## config.mk

```make
export PLATFORM = asap7
export DESIGN_NAME = result_display_driver
export DESIGN_NICKNAME = d
export VERILOG_FILES = /design/src/rtl/calc_pkg.sv /design/src/rtl/bin2bcd_seq.sv /design/src/rtl/result_display_driver.sv
export SDC_FILE = /design/constraint.sdc
export NUM_CORES = 1
export LEC_CHECK = 0
export BUFFER_PORTS_ARGS = -buffer_cell BUFx2_ASAP7_75t_R
export CAP_MARGIN = 40
export CORE_MARGIN = 1.2
export CORE_UTILIZATION = 40
export CORNER = WC
export CTS_CLUSTER_DIAMETER = 50
export DETAILED_ROUTE_END_ITERATION = 10
export PLACE_DENSITY_LB_ADDON = 0.05
export REMOVE_ABC_BUFFERS = 1
export SLEW_MARGIN = 20
export SYNTH_ARGS = -nofsm -noshare
export SYNTH_HDL_FRONTEND = slang
export SYNTH_SLANG_ARGS = --single-unit
```

## constraint.sdc

```tcl
# times in ps, capacitances in fF
create_clock -name clk -period 1010 [get_ports clk]
set_clock_uncertainty 5 [all_clocks]
set_input_delay 303 -clock clk [delete_from_list [all_inputs] [get_ports clk]]
set_output_delay 303 -clock clk [all_outputs]
set_load 2 [all_outputs]
```

## src/rtl/calc_pkg.sv

```systemverilog
// Shared definitions for the calculator result path: 7-segment glyphs,
// display geometry, converter state encodings and small helper functions.
package calc_pkg;

  localparam int NUM_DIGITS = 4;
  localparam int IDX_W      = $clog2(NUM_DIGITS);

  // Glyphs are {g,f,e,d,c,b,a}, active-low (0 lights a segment).
  localparam logic [6:0] SEG_0     = 7'h40;
  localparam logic [6:0] SEG_1     = 7'h79;
  localparam logic [6:0] SEG_2     = 7'h24;
  localparam logic [6:0] SEG_3     = 7'h30;
  localparam logic [6:0] SEG_4     = 7'h19;
  localparam logic [6:0] SEG_5     = 7'h12;
  localparam logic [6:0] SEG_6     = 7'h02;
  localparam logic [6:0] SEG_7     = 7'h78;
  localparam logic [6:0] SEG_8     = 7'h00;
  localparam logic [6:0] SEG_9     = 7'h10;
  localparam logic [6:0] SEG_BLANK = 7'h7F;

  // Double-dabble converter states.
  typedef enum logic [1:0] {
    IDLE  = 2'd0,
    SHIFT = 2'd1,
    DONE  = 2'd2
  } conv_state_e;

  // BCD digit to active-low glyph; anything outside 0..9 shows blank.
  function automatic logic [6:0] seg_decode(input logic [3:0] digit);
    logic [6:0] glyph;
    case (digit)
      4'd0:    glyph = SEG_0;
      4'd1:    glyph = SEG_1;
      4'd2:    glyph = SEG_2;
      4'd3:    glyph = SEG_3;
      4'd4:    glyph = SEG_4;
      4'd5:    glyph = SEG_5;
      4'd6:    glyph = SEG_6;
      4'd7:    glyph = SEG_7;
      4'd8:    glyph = SEG_8;
      4'd9:    glyph = SEG_9;
      default: glyph = SEG_BLANK;
    endcase
    return glyph;
  endfunction

  // Double-dabble correction: a nibble of 5 or more gets 3 added so the
  // following left shift carries correctly into the next decade.
  function automatic logic [3:0] dabble_adj(input logic [3:0] nibble);
    return (nibble >= 4'd5) ? (nibble + 4'd3) : nibble;
  endfunction

endpackage

```

## src/rtl/bin2bcd_seq.sv

```systemverilog
// Sequential 8-bit binary to 3-digit BCD converter (double dabble, one
// add-and-shift per clock). A start is only honoured in IDLE; done pulses
// for one cycle when bcd takes the new value.
module bin2bcd_seq
  import calc_pkg::*;
(
  input  logic        clk,
  input  logic        rst,
  input  logic        start,
  input  logic [7:0]  bin,
  output logic        busy,
  output logic        done,
  output logic [11:0] bcd
);

  conv_state_e state_q, state_d;
  logic [19:0] sh_q, sh_d;
  logic [2:0]  cnt_q, cnt_d;
  logic        busy_q, busy_d;
  logic        done_q, done_d;
  logic [11:0] bcd_q, bcd_d;
  logic [19:0] sh_adj;

  // Correct each BCD nibble before the shift; binary bits pass through.
  always_comb begin
    sh_adj = {dabble_adj(sh_q[19:16]), dabble_adj(sh_q[15:12]),
              dabble_adj(sh_q[11:8]), sh_q[7:0]};
  end

  // Next-state and registered-output logic for the converter FSM.
  always_comb begin
    state_d = state_q;
    sh_d    = sh_q;
    cnt_d   = cnt_q;
    busy_d  = busy_q;
    done_d  = 1'b0;
    bcd_d   = bcd_q;
    case (state_q)
      IDLE: begin
        if (start) begin
          sh_d    = {12'b0, bin};
          cnt_d   = 3'd0;
          busy_d  = 1'b1;
          state_d = SHIFT;
        end
      end
      SHIFT: begin
        sh_d  = {sh_adj[18:0], 1'b0};
        cnt_d = cnt_q + 3'd1;
        if (cnt_q == 3'd7) begin
          state_d = DONE;
        end
      end
      DONE: begin
        bcd_d   = sh_q[19:8];
        done_d  = 1'b1;
        busy_d  = 1'b0;
        state_d = IDLE;
      end
      default: begin
        busy_d  = 1'b0;
        state_d = IDLE;
      end
    endcase
  end

  // Converter state registers; reset abandons any conversion in flight.
  always_ff @(posedge clk or negedge rst) begin
    if (!rst) begin
      state_q <= IDLE;
      sh_q    <= 20'b0;
      cnt_q   <= 3'd0;
      busy_q  <= 1'b0;
      done_q  <= 1'b0;
      bcd_q   <= 12'b0;
    end else begin
      state_q <= state_d;
      sh_q    <= sh_d;
      cnt_q   <= cnt_d;
      busy_q  <= busy_d;
      done_q  <= done_d;
      bcd_q   <= bcd_d;
    end
  end

  assign busy = busy_q;
  assign done = done_q;
  assign bcd  = bcd_q;

endmodule

```

## src/rtl/result_display_driver.sv

```systemverilog
// Captures the ALU result on each rising edge of alu_done, converts it to
// BCD and drives a multiplexed 4-digit common-anode 7-segment display with
// leading-zero blanking. A capture while a conversion runs is dropped and
// flagged on the sticky overrun output until the next accepted capture.
module result_display_driver
  import calc_pkg::*;
#(
  parameter logic [15:0] REFRESH_CNT = 16'd50000
)
(
  input  logic        clk,
  input  logic        rst,
  input  logic [7:0]  result_uncoded,
  input  logic        alu_done,
  output logic [11:0] bcd,
  output logic        bcd_valid,
  output logic        busy,
  output logic        overrun,
  output logic [6:0]  seg,
  output logic [3:0]  an
);

  logic             alu_done_q, alu_done_d;
  logic             overrun_q, overrun_d;
  logic [15:0]      refresh_q, refresh_d;
  logic [IDX_W-1:0] idx_q, idx_d;
  logic [6:0]       seg_q, seg_d;
  logic [3:0]       an_q, an_d;
  logic             start;
  logic             conv_busy;
  logic [3:0]       hund, tens, units;

  // A held-high alu_done yields exactly one start on its rising edge.
  assign start = alu_done & ~alu_done_q;

  bin2bcd_seq u_bin2bcd (
    .clk   (clk),
    .rst   (rst),
    .start (start),
    .bin   (result_uncoded),
    .busy  (conv_busy),
    .done  (bcd_valid),
    .bcd   (bcd)
  );

  assign busy  = conv_busy;
  assign hund  = bcd[11:8];
  assign tens  = bcd[7:4];
  assign units = bcd[3:0];

  // Edge detect history and the sticky overrun flag.
  always_comb begin
    alu_done_d = alu_done;
    overrun_d  = overrun_q;
    if (start) begin
      overrun_d = conv_busy;
    end
  end

  // Refresh counter and digit index; the index advances on counter wrap.
  always_comb begin
    refresh_d = refresh_q + 16'd1;
    idx_d     = idx_q;
    if (refresh_q >= (REFRESH_CNT - 16'd1)) begin
      refresh_d = 16'd0;
      if (idx_q == IDX_W'(NUM_DIGITS - 1)) begin
        idx_d = '0;
      end else begin
        idx_d = idx_q + IDX_W'(1);
      end
    end
  end

  // Digit content for the current index, with leading-zero blanking.
  always_comb begin
    an_d = ~(4'b0001 << idx_q);
    case (idx_q)
      2'd0:    seg_d = seg_decode(units);
      2'd1:    seg_d = ((hund == 4'd0) && (tens == 4'd0)) ? SEG_BLANK
                                                          : seg_decode(tens);
      2'd2:    seg_d = (hund == 4'd0) ? SEG_BLANK : seg_decode(hund);
      default: seg_d = SEG_BLANK;
    endcase
  end

  // Top-level registers; seg and an update together so they never disagree.
  always_ff @(posedge clk or negedge rst) begin
    if (!rst) begin
      alu_done_q <= 1'b0;
      overrun_q  <= 1'b0;
      refresh_q  <= 16'd0;
      idx_q      <= '0;
      seg_q      <= SEG_BLANK;
      an_q       <= 4'hF;
    end else begin
      alu_done_q <= alu_done_d;
      overrun_q  <= overrun_d;
      refresh_q  <= refresh_d;
      idx_q      <= idx_d;
      seg_q      <= seg_d;
      an_q       <= an_d;
    end
  end

  assign overrun = overrun_q;
  assign seg     = seg_q;
  assign an      = an_q;

endmodule

```

## asap7_excerpts/config.mk

```make
# Some lines of asap7/config.mk
# The design's config.mk overrides what is set with ?=.
export DONT_USE_CELLS          = *x1p*_ASAP7* *xp*_ASAP7*
export DONT_USE_CELLS          += SDF* ICG*
export IO_PLACER_H             ?= M4
export IO_PLACER_V             ?= M5
export MIN_ROUTING_LAYER       ?= M2
export MIN_CLK_ROUTING_LAYER   ?= M4
export MAX_ROUTING_LAYER       ?= M7
```

## asap7_excerpts/tech.lef

```lef
# Some lines of asap7/lef/asap7_tech_1x_201209.lef
LAYER M2
  TYPE ROUTING ;
  DIRECTION HORIZONTAL ;
  WIDTH 0.018 ;
  PITCH 0.045 0.036 ;
END M2
LAYER M3
  TYPE ROUTING ;
  DIRECTION VERTICAL ;
  PITCH 0.036 ;
  WIDTH 0.018 ;
END M3
LAYER M4
  TYPE ROUTING ;
  DIRECTION HORIZONTAL ;
  PITCH 0.048 ;
  WIDTH 0.024 ;
END M4
LAYER M5
  TYPE ROUTING ;
  DIRECTION VERTICAL ;
  PITCH 0.048 ;
  WIDTH 0.024 ;
END M5
LAYER M6
  TYPE ROUTING ;
  DIRECTION HORIZONTAL ;
  PITCH 0.064 ;
  WIDTH 0.032 ;
END M6
LAYER M7
  TYPE ROUTING ;
  DIRECTION VERTICAL ;
  PITCH 0.064 ;
  WIDTH 0.032 ;
  TYPE ROUTING ;
  DIRECTION VERTICAL ;
END M7
# Some lines of asap7/lef/asap7sc7p5t_28_R_1x_220121a.lef
SITE asap7sc7p5t
  CLASS CORE ;
  SIZE 0.054 BY 0.270 ;
END asap7sc7p5t
```

## asap7_excerpts/setRC.tcl

```tcl
# Some lines of asap7/setRC.tcl
# kohm/um and fF/um, for estimates until the routed wires are extracted.
set_layer_rc -layer M2 -resistance 4.62311E-02 -capacitance 1.84542E-01
set_layer_rc -layer M3 -resistance 3.63251E-02 -capacitance 1.53955E-01
set_layer_rc -layer M4 -resistance 2.03083E-02 -capacitance 1.89434E-01
set_layer_rc -layer M5 -resistance 1.93005E-02 -capacitance 1.71593E-01
set_layer_rc -layer M6 -resistance 1.18619E-02 -capacitance 1.76146E-01
set_layer_rc -layer M7 -resistance 1.25311E-02 -capacitance 1.47030E-01
set_wire_rc -signal -resistance 3.23151E-02 -capacitance 1.73323E-01
set_wire_rc -clock -resistance 5.13971E-02 -capacitance 1.44549E-01
```

## asap7_excerpts/cells.lib

```liberty
/* Excerpt of the cell library that the flow read, with its values unchanged. It holds, for a
   selection of cell families, the type with the most total area after synthesis of run 1. Some
   cells of the worst setup path after synthesis of run 1 are included. Some of that path's arcs
   have their delay table, in full. The other tables are samples, cut to their first index points.
   Units and nominal conditions, the same in each file, are given once. Everything else is left out.
   */
/* asap7/lib/NLDM/asap7sc7p5t_INVBUF_RVT_SS_nldm_220122.lib.gz */
library (asap7sc7p5t_INVBUF_RVT_SS_nldm_211120) {
  delay_model : table_lookup;
  capacitive_load_unit (1,ff);
  leakage_power_unit : "1pW";
  time_unit : "1ps";
  voltage_unit : "1V";
  nom_temperature : 100;
  nom_voltage : 0.63;
  operating_conditions (PVT_0P63V_100C) {
    process : 1;
    temperature : 100;
    voltage : 0.63;
  }
  lu_table_template (delay_template_7x7_x1) {
    variable_1 : input_net_transition;
    variable_2 : total_output_net_capacitance;
  }
  cell (BUFx2_ASAP7_75t_R) {
    area : 0.0729;
    pin (Y) {
      direction : output;
      function : "A";
      timing () {
        related_pin : "A";
        timing_sense : positive_unate;
        timing_type : combinational;
        cell_rise (delay_template_7x7_x1) {
          index_1 ("5, 10, 20, 40, 80, 160, 320");
          index_2 ("1.44, 2.88, 5.76, 11.52, 23.04, 46.08, 92.16");
          values ( \
            "24.4071, 29.7048, 39.3654, 58.0474, 95.0163, 168.819, 316.285", \
            "26.3042, 31.6256, 41.1868, 59.9505, 96.839, 170.67, 318.201", \
            "29.897, 35.1704, 44.8399, 63.53, 100.531, 174.337, 321.807", \
            "36.702, 41.9959, 51.6744, 70.2806, 107.291, 181.112, 328.579", \
            "46.8935, 52.3365, 62.1418, 80.8792, 117.768, 191.583, 339.081", \
            "60.9308, 66.7068, 76.5867, 95.437, 132.318, 205.994, 353.48", \
            "79.8397, 86.3696, 96.8407, 115.442, 152.355, 226.391, 373.977" \
          );
        }
      }
    }
    pin (A) {
      direction : input;
      capacitance : 0.5065;
    }
  }
}
/* asap7/lib/NLDM/asap7sc7p5t_OA_RVT_SS_nldm_211120.lib.gz */
library (asap7sc7p5t_OA_RVT_SS_nldm_211120) {
  cell (OA21x2_ASAP7_75t_R) {
    area : 0.10206;
    leakage_power () {
      value : 2495.68;
    }
    pin (Y) {
      direction : output;
      function : "(A1 * B) + (A2 * B)";
    }
    pin (A1) {
      direction : input;
      capacitance : 0.513005;
    }
    pin (A2) {
      direction : input;
      capacitance : 0.542924;
    }
    pin (B) {
      direction : input;
      capacitance : 0.531608;
    }
  }
}
/* asap7/lib/NLDM/asap7sc7p5t_SEQ_RVT_SS_nldm_220123.lib */
library (asap7sc7p5t_SEQ_RVT_SS_nldm_220123) {
  power_lut_template (passive_power_template_7x1) {
    variable_1 : input_transition_time;
  }
  cell (DFFASRHQNx1_ASAP7_75t_R) {
    area : 0.37908;
    leakage_power () {
      value : 4004.39;
    }
    pin (QN) {
      direction : output;
      function : "IQN";
    }
    pin (CLK) {
      direction : input;
      capacitance : 0.433982;
      internal_power () {
        when : "(!D * !RESETN * !SETN * !QN)";
        rise_power (passive_power_template_7x1) {
          index_1 ("5, 10");
          values ( \
            "0.212268, 0.210696" \
          );
        }
      }
    }
    pin (D) {
      direction : input;
      capacitance : 0.527811;
    }
    pin (RESETN) {
      direction : input;
      capacitance : 0.704025;
    }
    pin (SETN) {
      direction : input;
      capacitance : 1.02641;
    }
    ff (IQN,IQNN) {
      clear : "!SETN";
      clocked_on : "CLK";
      next_state : "!D";
      preset : "!RESETN";
    }
  }
}
/* asap7/lib/NLDM/asap7sc7p5t_SIMPLE_RVT_SS_nldm_211120.lib.gz */
library (asap7sc7p5t_SIMPLE_RVT_SS_nldm_211120) {
  lu_table_template (delay_template_7x7_x1) {
    variable_1 : input_net_transition;
    variable_2 : total_output_net_capacitance;
  }
  cell (NAND2x1_ASAP7_75t_R) {
    area : 0.08748;
    leakage_power () {
      value : 1019.9;
    }
    pin (Y) {
      direction : output;
      function : "(!A) + (!B)";
    }
    pin (A) {
      direction : input;
      capacitance : 0.924899;
    }
    pin (B) {
      direction : input;
      capacitance : 0.924444;
    }
  }
  cell (NOR2x1_ASAP7_75t_R) {
    area : 0.08748;
    pin (Y) {
      direction : output;
      function : "(!A * !B)";
      timing () {
        related_pin : "A";
        timing_sense : negative_unate;
        timing_type : combinational;
        cell_fall (delay_template_7x7_x1) {
          index_1 ("5, 10, 20, 40, 80, 160, 320");
          index_2 ("0.72, 1.44, 2.88, 5.76, 11.52, 23.04, 46.08");
          values ( \
            "12.0386, 15.6286, 22.8026, 36.8278, 64.767, 120.513, 231.886", \
            "13.7228, 17.4208, 24.5666, 38.6405, 66.4963, 122.243, 233.643", \
            "17.4058, 21.118, 28.2535, 42.3532, 70.3399, 125.952, 237.205", \
            "23.6587, 28.3449, 35.9602, 49.8647, 77.89, 133.478, 244.721", \
            "32.5823, 38.8807, 49.1963, 65.5221, 93.3472, 148.663, 259.699", \
            "45.3184, 54.0087, 68.5181, 90.6727, 124.382, 180.645, 290.304", \
            "63.9678, 75.7201, 95.4401, 126.185, 173.026, 242.659, 353.637" \
          );
        }
      }
    }
    pin (A) {
      direction : input;
      capacitance : 0.940205;
    }
    pin (B) {
      direction : input;
      capacitance : 0.955654;
    }
  }
}
```

Word level (Yosys, flattened, before mapping)
Memories as Yosys holds them, arrays and structs flattened. Index checks and enable logic that the tools add are counted.

Flip-flop bits (word level): 70. ROM bits: 336. Input port bits: 11. Memories kept: 3.

$add $sub $neg: 6. Magnitude comparators: 4. Equality and inequality tests: 8. Shifts and indexed selects: 1. Muxes and demuxes: 18. Bitwise logic cells: 4. Reduce and logical (&&, ||, !) cells: 9.

Memory list: (no name shown) (words 16, bits a word 7, rd ports 1, clocked after Yosys merged registers in 0, wr ports 0, RTL line calc_pkg.sv:31) `case (digit)`; (no name shown) (words 16, bits a word 7, rd ports 1, clocked after Yosys merged registers in 0, wr ports 0, RTL line calc_pkg.sv:31); (no name shown) (words 16, bits a word 7, rd ports 1, clocked after Yosys merged registers in 0, wr ports 0, RTL line calc_pkg.sv:31).

Operator list (count): case mux 20 bit (2 select lines) (1); case mux 7 bit (3 select lines) (1); two-way mux 20 bit (1); adder 16 x 1 -> 16 bit (second input constant) (1); >= comparator 16 bit (second input constant) (1); two-way mux 16 bit (1); two-way mux 7 bit (2); >= comparator 4 x 3 -> 1 bit (second input constant) (3); adder 4 x 2 -> 4 bit (second input constant) (2); logical NOT 4 bit (2); two-way mux 4 bit (2); equality test 2 bit (second input constant) (3); two-way mux 2 bit (3); two-way mux 3 bit (2); case mux 3 bit (2 select lines) (1); AND reduction 2 bit (3); equality test 2 x 1 -> 1 bit (second input constant) (2); logical NOT 2 bit (2); inverter 4 bit (1); case mux 2 bit (2 select lines) (1); left shift 1 x 2 -> 4 bit (first input constant) (1); adder 3 x 1 -> 3 bit (second input constant) (1); adder 3 x 2 -> 3 bit (second input constant) (1); equality test 3 bit (second input constant) (1); 9 further kinds (11).

Longest topological paths before layout
Gate-level depths: netlist of run 1.

Depth after elaboration: 4. Mapped depth: 7.

Hierarchy
A second synthesis of run 1 with hierarchy kept.

Cells, all modules: 423. Area, all modules: 57.897 um^2.

By module, submodules not included: bin2bcd_seq (times used 1, cells each 203, area an instance 29.335 um^2, sequential area each 14.784 um^2); result_display_driver (times used 1, cells each 220, area an instance 28.562 um^2, sequential area each 11.751 um^2).

Worst setup path before layout of run 1
OpenSTA, ideal clock, no wires.

Path type: input -> register. From: in alu_done. To: reg u_bin2bcd.sh_q[19]. Library setup time: 40.2 ps. Arrival: 502.2 ps. Slack: 462.6 ps. Stages: 5. Buffers on the path: 1. Cell sequence: NAND2x1 > AO21x1 > BUFx2 > NOR2x1 > OAI21x1.

Longest elaborated chain between the ends: 3.

Ends and longest elaborated chain: from (decl) (RTL line result_display_driver.sv:14) `input logic alu_done,`; AND 1 bit (RTL line result_display_driver.sv:34) `assign start = alu_done & ~alu_done_q;`; inequality test 2 bit (no line); AND reduction 2 bit (no line); to (signal assigned) (RTL line bin2bcd_seq.sv:71) `sh_q <= 20'b0;`; to (signal assigned) (RTL line bin2bcd_seq.sv:78) `sh_q <= sh_d;`; to (decl) (RTL line bin2bcd_seq.sv:17) `logic [19:0] sh_q, sh_d;`.

Every way passes these cells. A chain may end at the register's enable or synchronous reset.

Final worst setup path of run 1
From: reg u_bin2bcd.bcd_q[5] (netlist: u_bin2bcd.bcd[5]). To: out bcd[5].

RTL lines: from (decl) (RTL line bin2bcd_seq.sv:21) `logic [11:0] bcd_q, bcd_d;`; from (signal assigned) (RTL line bin2bcd_seq.sv:75) `bcd_q <= 12'b0;`; from (signal assigned) (RTL line bin2bcd_seq.sv:82) `bcd_q <= bcd_d;`; to (decl) (RTL line result_display_driver.sv:15) `output logic [11:0] bcd,`.

No word-level cell between the ends.

Use of the excerpt's cells after synthesis of run 1
Instances and area: DFFASRHQNx1 (count 70, area of all instances 26.536 um^2); NAND2x1 (count 41, area of all instances 3.587 um^2); OA21x2 (count 22, area of all instances 2.245 um^2); BUFx2 (count 30, area of all instances 2.187 um^2); NOR2x1 (count 14, area of all instances 1.225 um^2); other types (25) (count 214, area of all instances 19.960 um^2); all cells (count 391, area of all instances 55.739 um^2).

Worst setup path after synthesis of run 1, arc by arc
OpenSTA, ideal clock, no wires.

Path type: input -> register. Arrival at the input port: 303.0 ps.

Arcs: NAND2x1 (arc A to Y, transitions fall to rise, slew at the input 0.0 ps, fanout 4, load 2.88 fF, cell delay 27.5 ps, output arrival 330.5 ps); AO21x1 (arc A2 to Y, transitions rise to rise, slew at the input 52.1 ps, fanout 6, load 3.62 fF, cell delay 56.9 ps, output arrival 387.4 ps); BUFx2 (arc A to Y, transitions rise to rise, slew at the input 57.8 ps, fanout 10, load 8.40 fF, cell delay 64.9 ps, output arrival 452.3 ps); NOR2x1 (arc A to Y, transitions rise to fall, slew at the input 65.3 ps, fanout 1, load 0.87 fF, cell delay 30.5 ps, output arrival 482.8 ps); OAI21x1 (arc A2 to Y, transitions fall to rise, slew at the input 29.1 ps, fanout 1, load 0.53 fF, cell delay 19.5 ps, output arrival 502.2 ps).

Arrival: 502.2 ps. Data required time: 964.8 ps. Slack: 462.6 ps.

==> summary.md, run 1 <==
| Metric | Value |
|---|---|
| DR vias/cell | `around 6.4` |
| Antenna diodes | `0` |
| M3 WL | `478 um` |
| Total Wirelength | `979 um` |
| Distinct cell type count after synthesis | `30` |
| Mean Syn Cell Area | `0.143 um^2` |
| Critical Path Sink Type | `output port` |
| Switching Power | `~0.11 mW` |
| Max Buffers Root-to-Sink | `2` |
| Postcts setup bufs | `0` |
| CTS tree | `done` |
| Clock power frac | `0.153` |
| Synth warn | `1` |
| Power Total | `0.287 mW` |
| Final period utilization | `0.645` |
| Crit Path Class | `reg -> out` |
| Cell Area, Synth | `55.7 um^2` |
| Register area share after synthesis | `0.476` |
| I/O Pins | `37` |
| Int Pwr | `0.175 mW` |
| Status | `finished clean` |
| Drt wl/cell | `1.71 um` |
| Combinational group share of total power | `0.469` |
| Vias in the first global route | `3381` |
| Crit path DAT | `between 300 and 400 ps` |
| Cell Area, Placed | `61.9 um^2` |
| Worst VDD drop | `1420 uV` |
| Resized Gates After CTS | `0` |
| CTS Buf Count | `9` |
| Clock transition at path regs | `33 ps` |
| Post-synth top area cell | `DFFASRHQNx1` |
| Area grow syn2layout | `14.5%` |
| H-Tree Level Count | `3` |
| Post-route setup slack | `about 360 ps` |
| Clock sink count | `70` |
| Antenna Nets Post-Route | `0` |
| Layout Nets | `493` |
| Tmin final | `651 ps` |
| Seq pwr share | `0.378` |
| Root buf cell | `BUFx4` |
| Post-synthesis register bit count | `70` |
| Final Max Tran Viols | `0` |
| Synthesized netlist cell count | `391` |
| Global placer's final weighted congestion | `0.520` |
| Hold Crit Class | `reg -> reg` |
| Placed Cells | `555` |
| Fraction of layout cells with a size suffix above 1 | `0.268` |
| Routed length on M2 | `405 um` |
| Initial DRC count | `74` |
| Fin cells | `between 500 and 600` |
| Max-cap viol count | `0` |
| Power per standard cell area | `4490 nW/um^2` |
| CORE AREA | `136 um^2` |
| Relative slew slack | `0.344` |
| Area contributors post-synth | `DFFASRHQNx1 48%, NAND2x1 6.4%, OA21x2 4.0%` |
| Initial core utilization | `0.410` |
| Setup-failing EPs final | `0` |
| Fin. Hold Viols | `0` |
| Startpoint types | `register` |
| Commonest non-fill, non-tap cells in the layout | `70 x DFFASRHQNx1, 70 x TIEHIx1, 46 x INVx1` |
| WL M4 | `68 um` |
| Least-Margin Pin Slew | `210 ps` |
| Switching portion of total power | `0.388` |
| Gr ovfl total | `0` |
| Leakage | `a little under 600 nW` |
| IO buf count | `36` |
| Largest net degree at the start of global routing | `42` |
| Highest clock rate | `1540 MHz` |
| Die footprint | `slightly above 200 um^2` |
| Die Wd | `14.2 um` |
| Vias | `around 3700` |
| Sum Neg Setup Slack | `0 ps` |
| Die H | `14.2 um` |
| First-pass GRT wire length | `between 1.5 and 2 mm` |
| Synth top area share | `0.476` |
| RSZ-0062 raised after global routing | `no` |
| Clock latency on the worst-skew pair | `between 90 and 100 ps` |
| CTS Hold Buffers Added | `0` |
| Crit-path max FO | `8` |
| Rows | `43` |
| Critical Path RT | `702 ps` |
| Dpl hpwl | `707 um` |
| DR pass1 iterations | `3` |
| Finished Cell Area | `approximately 64 um^2` |
| Drt drc | `0` |
| DP Worst Slack | `364 ps` |
| GR Util All Layers | `0.0630` |
==> kinds of logic after synthesis <==
logic type / Yosys count / synth area share
other: 1 / 0.000785
and+or+nand+nor: 130 / 0.212
buffers and inverters: 76 / 0.0753
AOI/OAI and AO/OA: 104 / 0.207
xor gates and xnor gates: 10 / 0.0288
DFF: 70 / 0.476
==> cell usage after synthesis, drive strengths merged <==
cell,n
AO22,2
AO21,24
AND5,1
OR3,18
OR4,8
OAI22,7
DFFASRHQN,70
AO32,4
AND2,15
AND3,20
BUF,30
AOI221,1
OA21,22
AO221,2
OA211,16
AND4,8
NAND2,41
OAI21,11
XOR2,5
INV,46
AOI21,13
TIEHI,1
AOI22,1
OR5,2
XNOR2,5
NOR2,14
OR2,3
OA33,1
==> registers in the layout (all words and copies together) (netlist names) <==
signal	flops
alu_done_q	1
an	4
idx_q	2
overrun	1
refresh_q	16
seg	7
u_bin2bcd.bcd	12
u_bin2bcd.busy	1
u_bin2bcd.cnt_q	3
u_bin2bcd.done	1
u_bin2bcd.sh_q	20
u_bin2bcd.state_q	2
==> metrics by stage <==
| stage | util | hold slack, ps |
|---|---|---|
| finish | 0.469 | 77.5 |
| global route | 0.469 | 82.1 |
| CTS | 0.467 | 77.9 |
| detailed placement | 0.455 | 77.7 |
| global placement | 0.455 | 77.7 |
| floorplan | - | 74.1 |
==> worst max-delay path: stages, from the launching register on <==
cell and delay [ps]:
DFFASRHQNx1 132, INVx1 68, BUFx2 52
==> worst paths after layout <==
| kind | slack, ps | start | end | cells past startpoint |
|---|---|---|---|---|
| worst max-delay path | 359 | u_bin2bcd.bcd[5] | bcd[5] | 2 |
| max in group asynchronous | 560 | rst | u_bin2bcd.sh_q[11] | 2 |
| worst min register to register | 78 | u_bin2bcd.sh_q[3] | u_bin2bcd.sh_q[3] | 1 |
| worst max register to register | 501 | refresh_q[1] | refresh_q[14] | 5 |
| worst min-delay path | 78 | u_bin2bcd.sh_q[3] | u_bin2bcd.sh_q[3] | 1 |
| min in group asynchronous | 240 | rst | u_bin2bcd.bcd[2] | 1 |
==> layer usage <==
metal,vias to the layer above,GRT usage,part of all wire
M1,1435,-,-
M2,2078,0.141,0.41
M3,137,0.124,0.49
M4,32,0.0232,0.069
M5,0,0.0207,0.028
M6,0,0,0
M7,-,0,0
==> power groups by stage <==
| stage | sequential (mW) | clock (mW) | combinational, mW |
|---|---|---|---|
| 5_1_grt | 0.110 | 0.0469 | 0.142 |
| 4_1_cts | 0.109 | 0.0446 | 0.134 |
| 2_1_floorplan | 0.106 | 0 | 0.111 |
| 6_report | 0.108 | 0.0438 | 0.134 |
| 3_3_place_gp | 0.110 | 0 | 0.133 |
| 3_5_place_dp | 0.110 | 0 | 0.134 |
==> layout make-up <==
cell class	count	area, um^2
multi-input combinational	244	25.0
tie	70	3.06
sequential	70	26.5
clock buffer	14	1.65
timing repair buffer	41	3.12
tap	86	2.51
inverter	46	2.01
fill	751	72.2
No activity file was read; power rests on OpenSTA's default activity.
==> inputs of run 2 (changes only) <==
ABC_AREA = 1   (was not set)
clock period = 661 ps   (was 1010 ps; I/O delays follow)
==> run 2 against run 1 <==
  * Area after synthesis grew 9.4%
  * Cell count grew 12%
  * Total power grew 44%
  * Global-route usage shrank 0.36 points
  * Critical path depth is the same
  * Sequential share of layout area shrank 3.4 points
  * Utilization shrank 0.24 points
  * Sequential cell count is the same
  * Design area grew 8.9%
==> summary.md, run 2 <==
| Metric | Value |
|---|---|
| Drt wl/cell | `1.52 um` |
| Total Wirelength | `969 um` |
| Resized Gates After CTS | `0` |
| Reg area | `26.5 um^2` |
| Post-synth top area cell | `DFFASRHQNx1` |
| Synth top area share | `0.435` |
| R2r setup slk | `about 220 ps` |
| First-pass GRT wire length | `about 1.7 mm` |
| Synth cell count leaders | `70 x DFFASRHQNx1, 64 x INVx1, 63 x NOR2x1` |
| Crit Path Class | `reg -> out` |
| Leakage | `687 nW` |
| Rows | `45` |
| Die H | `14.7 um` |
| Power per standard cell area | `5950 nW/um^2` |
| GR Util All Layers | `0.0594` |
| Worst VDD drop | `roughly 1300 uV` |
| Fraction of layout cells with a size suffix above 1 | `0.209` |
| Hold slack | `81.8 ps` |
| Final Max Tran Viols | `0` |
| Vias in the first global route | `3567` |
| Postcts setup bufs | `0` |
| Setup-failing EPs final | `0` |
| Highest clock rate | `1910 MHz` |
| Synth warn | `1` |
| Dominant synthesized flop cell | `DFFASRHQNx1` |
| Routed length on M2 | `414 um` |
| CTS Buf Count | `9` |
| Global placer's final weighted congestion | `approximately 0.52` |
| Most flop-heavy register | `u_bin2bcd.sh_q` |
| Die footprint | `217 um^2` |
| Drt drc | `0` |
| Antenna Nets Post-Route | `0` |
| Layout Nets | `around 560` |
| Clock transition at path regs | `35 ps` |
| IO buf count | `36` |
| CTS Hold Buffers Added | `0` |
| Sum Neg Setup Slack | `0 ps` |
| Filler cells | `slightly above 800` |
| Max reg flops | `20` |
| Synthesized netlist cell count | `447` |
| Register area share after synthesis | `0.435` |
| Crit path DAT | `320 ps` |
| RSZ-0062 raised after global routing | `no` |
| CORE AREA | `149 um^2` |
| Clock sink count | `70` |
| Multi-input logic area | `29.0 um^2` |
| Fin. Hold Viols | `0` |
| CTS tree | `done` |
| Area contributors post-synth | `DFFASRHQNx1 44%, NOR2x1 9.0%, NAND2x1 7.3%` |
| Tmin final | `523 ps` |
| Distinct cell type count after synthesis | `33` |
| Least-Margin Pin Slew | `193 ps` |
| Gr ovfl total | `0` |
| H-Tree Level Count | `3` |
| Startpoint types | `register` |
| Final period utilization | `0.791` |
| Dpl hpwl | `between 700 and 800 um` |
| Initial core utilization | `0.409` |
| Post-synthesis register bit count | `70` |
| DR vias/cell | `5.87` |
| WL M4 | `53 um` |
| Cell Area, Synth | `61.0 um^2` |
| Antenna diodes | `0` |
| Crit-path max FO | `6` |
| Mean Syn Cell Area | `0.136 um^2` |
| Root buf cell | `BUFx4` |
| Power Total | `0.414 mW` |
| M3 WL | `470 um` |
| Critical Path Sink Type | `output port` |
| Status | `finished clean` |
| Die Wd | `14.7 um` |
| Top routing layer in use | `M5` |
| Hold Crit Class | `reg -> reg` |
| Commonest non-fill, non-tap cells in the layout | `70 x DFFASRHQNx1, 70 x TIEHIx1, 64 x INVx1` |
| Vias | `3751` |
| Ys async rst share | `1.00` |
| Area grow syn2layout | `14.0%` |
| Max Buffers Root-to-Sink | `2` |
| Max-cap viol count | `0` |
| Critical Path RT | `458 ps` |
| Initial DRC count | `around 130` |
| Relative slew slack | `0.396` |
| I/O Pins | `37` |
| Clock latency on the worst-skew pair | `92 ps` |
| Largest net degree at the start of global routing | `48` |
| DR pass1 iterations | `2` |
| Top-count cell post-synth | `DFFASRHQNx1` |
run 2: power by group:
| group | switching (mW) | internal (mW) |
|---|---|---|
| Sequential | 0.0276 | 0.116 |
| Combinational | 0.110 | 0.0919 |
| Clock | 0.0343 | 0.0325 |
run 2: kinds of logic (layout without fill, tap and decap cells):
| family | count (synthesis) | count (layout) | share of synthesized area |
|---|---|---|---|
| and+or+nand+nor | 165 | 165 | 0.261 |
| AOI/OAI and AO/OA | 102 | 102 | 0.174 |
| buffers and inverters | 94 | 127 | 0.0887 |
| DFF | 70 | 70 | 0.435 |
| xor gates and xnor gates | 15 | 15 | 0.0402 |
| other | 1 | 70 | 0.000717 |
run 2: stage by stage:
step	std cells	utilization	instance area, um^2	setup WS [ps]
2_1_floorplan	493	-	61.9	193
3_3_place_gp	622	0.452	67.4	108
3_5_place_dp	622	0.452	67.4	105
4_1_cts	637	0.464	69.0	133
5_1_grt	639	0.467	69.5	117
6_report	639	0.467	69.5	138
run 2: critical path, cell delays in order (launching register included):
cell and delay, ps:
DFFASRHQNx1 135, INVx1 47, BUFx2 45
run 2: final cells by class:
type	instances	area share
Multi-Input combinational cell	282	0.417
Sequential cell	70	0.382
Timing Repair Buffer	41	0.0484
Inverter	71	0.0474
Tie cell	70	0.0440
Tap cell	90	0.0377
Clock buffer	13	0.0212
Clock inverter	2	0.00252
run 2: worst paths after layout:
path                                 startpoint                 end  depth (start not counted)
max                            u_bin2bcd.bcd[0]              bcd[0]                          2
min                               refresh_q[15]       refresh_q[15]                          1
max reg2reg                u_bin2bcd.state_q[1]   u_bin2bcd.sh_q[3]                          5
min reg2reg                       refresh_q[15]       refresh_q[15]                          1
max in group asynchronous                   rst  u_bin2bcd.cnt_q[0]                          2
min in group asynchronous                   rst       refresh_q[14]                          1
run 2: per-layer routing:
layer	vias to the layer above	GRT usage
M3	104	0.114
M4	29	0.0168
M1	1509	-
M7	-	0
M6	0	0
M5	0	0.0243
M2	2109	0.136
==> inputs of run 3 (changes only) <==
ABC_AREA = 0   (was 1)
clock period = 445 ps   (was 661 ps; I/O delays follow)
==> run 3 against run 2 <==
  * Worst hold slack got worse by 43 ps
  * Cell count decreased by 5.2%
  * Sequential cell count stayed put
  * Count of clock-buffer cells in the layout up 2
  * The run now ends with setup timing unresolved
==> summary.md, run 3 (synthesis results as in run 1) <==
| Metric | Value |
|---|---|
| Die footprint | `202 um^2` |
| Most flop-heavy register | `u_bin2bcd.sh_q` |
| First-pass GRT wire length | `1.62 mm` |
| Initial DRC count | `75` |
| Global placer's final weighted congestion | `a little over 0.5` |
| Max Buffers Root-to-Sink | `2` |
| DR vias/cell | `about 6.3` |
| Hold Crit Class | `in -> reg` |
| M3 GRT Util | `0.122` |
| Leakage | `660 nW` |
| IO buf count | `36` |
| CTS Buf Count | `9` |
| Power per standard cell area | `10200 nW/um^2` |
| Antenna diodes | `0` |
| Clock transition at path regs | `35 ps` |
| Relative slew slack | `0.369` |
| Setup-failing EPs final | `2` |
| Root buf cell | `BUFx4` |
| Largest net degree at the start of global routing | `40` |
| Clock latency on the worst-skew pair | `91 ps` |
| Hold EP | `alu_done_q` |
| Clock sink count | `70` |
| Post-route setup slack | `-3.51 ps` |
| Commonest non-fill, non-tap cells in the layout | `70 x DFFASRHQNx1, 70 x TIEHIx1, 66 x BUFx2` |
| R2R cell count | `5` |
| Max reg flops | `20` |
| M4 Resource Use GR | `0.0188` |
| Worst VDD drop | `3980 uV` |
| RSZ-0062 raised after global routing | `yes` |
| GR Layer Usage M2 | `0.142` |
| Grt peak-use layer | `M2` |
| Crit-path max FO | `3` |
| Highest clock rate | `2230 MHz` |
| Dpl hpwl | `about 740 um` |
| Finished Cell Area | `67.0 um^2` |
| Layout Nets | `~530` |
| HP Start | `alu_done` |
| H-Tree Level Count | `3` |
| Die H | `approximately 14 um` |
| Worst r2r src | `refresh_q[2]` |
| Cell Area, Placed | `64.1 um^2` |
| Vias | `3796` |
| Least-Margin Pin Slew | `202 ps` |
| Final core utilization | `0.493` |
| Startpoint types | `register` |
| Fin. Hold Viols | `0` |
| CTS tree | `done` |
| GR Util All Layers | `0.0627` |
| Vias in the first global route | `around 3500` |
| Fraction of layout cells with a size suffix above 1 | `0.331` |
| Drt drc | `0` |
| Final period utilization | `1.01` |
| Hold Path Stages | `1` |
| Sum Neg Setup Slack | `-6.88 ps` |
| Critical Path RT | `501 ps` |
| Crit path DAT | `504 ps` |
| Status | `finished with violations` |
| CTS Hold Buffers Added | `0` |
| R2r setup slk | `-4 ps` |
| Final Max Tran Viols | `0` |
| Rows | `43` |
| Gr ovfl total | `0` |
| Initial core utilization | `0.410` |
| Tmin final | `around 450 ps` |
| Filler cells | `772` |
| Critical Path Sink Type | `register` |
| I/O Pins | `37` |
| Crit Path Class | `reg -> reg` |
| Total Wirelength | `roughly 980 um` |
| Antenna Nets Post-Route | `0` |
| Area grow syn2layout | `20.3%` |
| Die Wd | `between 10 and 15 um` |
| Max-cap viol count | `0` |
| DR pass1 iterations | `3` |
| Drt wl/cell | `1.62 um` |
| CORE AREA | `~140 um^2` |
| RR Endpoint | `refresh_q[15]` |
| Violated checks | `setup timing` |
[run 3: power breakdown]
part	switching [mW]	internal, mW	leakage (nW)	total [mW]
clock	0.0495	0.0646	36.2	0.114
sequential	0.0416	0.184	156	0.226
combinational	0.169	0.174	467	0.344
[run 3: how the worst max path moves through the flow]
stage / start / to / cells after the start
floorplan: refresh_q[1] / refresh_q[14] / 5
global placement: refresh_q[1] / refresh_q[14] / 5
detailed placement: refresh_q[1] / refresh_q[15] / 5
CTS: u_bin2bcd.bcd[1] / bcd[1] / 2
global route: refresh_q[1] / refresh_q[14] / 5
finish: refresh_q[2] / refresh_q[15] / 5
[run 3: metrics by stage]
stage | cells | hold WS (ps) | total power, mW | setup slack (ps)
global placement | 582 | 77.5 | 0.560 | -0.105
global route | 606 | 31.1 | 0.714 | -10.9
finish | 606 | 38.8 | 0.684 | -3.51
CTS | 602 | 35.7 | 0.683 | -5.77
detailed placement | 582 | 79.0 | 0.562 | -6.39
floorplan | 430 | 74.1 | 0.491 | -46.5
[run 3: layout make-up]
cell class | count | area [um^2] | area share
Inverter | 46 | 2.13 | 0.0318
Sequential cell | 70 | 26.5 | 0.396
Tie cell | 70 | 3.06 | 0.0457
Multi-Input combinational cell | 244 | 25.0 | 0.372
Tap cell | 86 | 2.51 | 0.0374
Timing Repair Buffer | 74 | 5.82 | 0.0868
Clock buffer | 15 | 1.95 | 0.0291
Clock inverter | 1 | 0.0729 | 0.00109
[run 3: what timing repair did]
item                                    4_1_cts  5_1_grt
endpoints found under the setup margin       13        9
gates cloned                                  0        0
setup buffers                                 4        4
resized for setup                             8        6
pin swaps                                     3        0
[run 3: worst max-delay path: stages (launching register included)]
cell	delay (ps)
DFFASRHQNx1	95
OR5x2	91
OR5x2	94
OR4x1	69
OR2x2	46
AOI21x1	18
[run 3: metal layers]
metal | up-vias | wire [um]
M5 | 0 | 30
M3 | 122 | 477
M1 | 1503 | -
M4 | 30 | 63
M7 | - | 0
M6 | 0 | 0
M2 | 2141 | 408
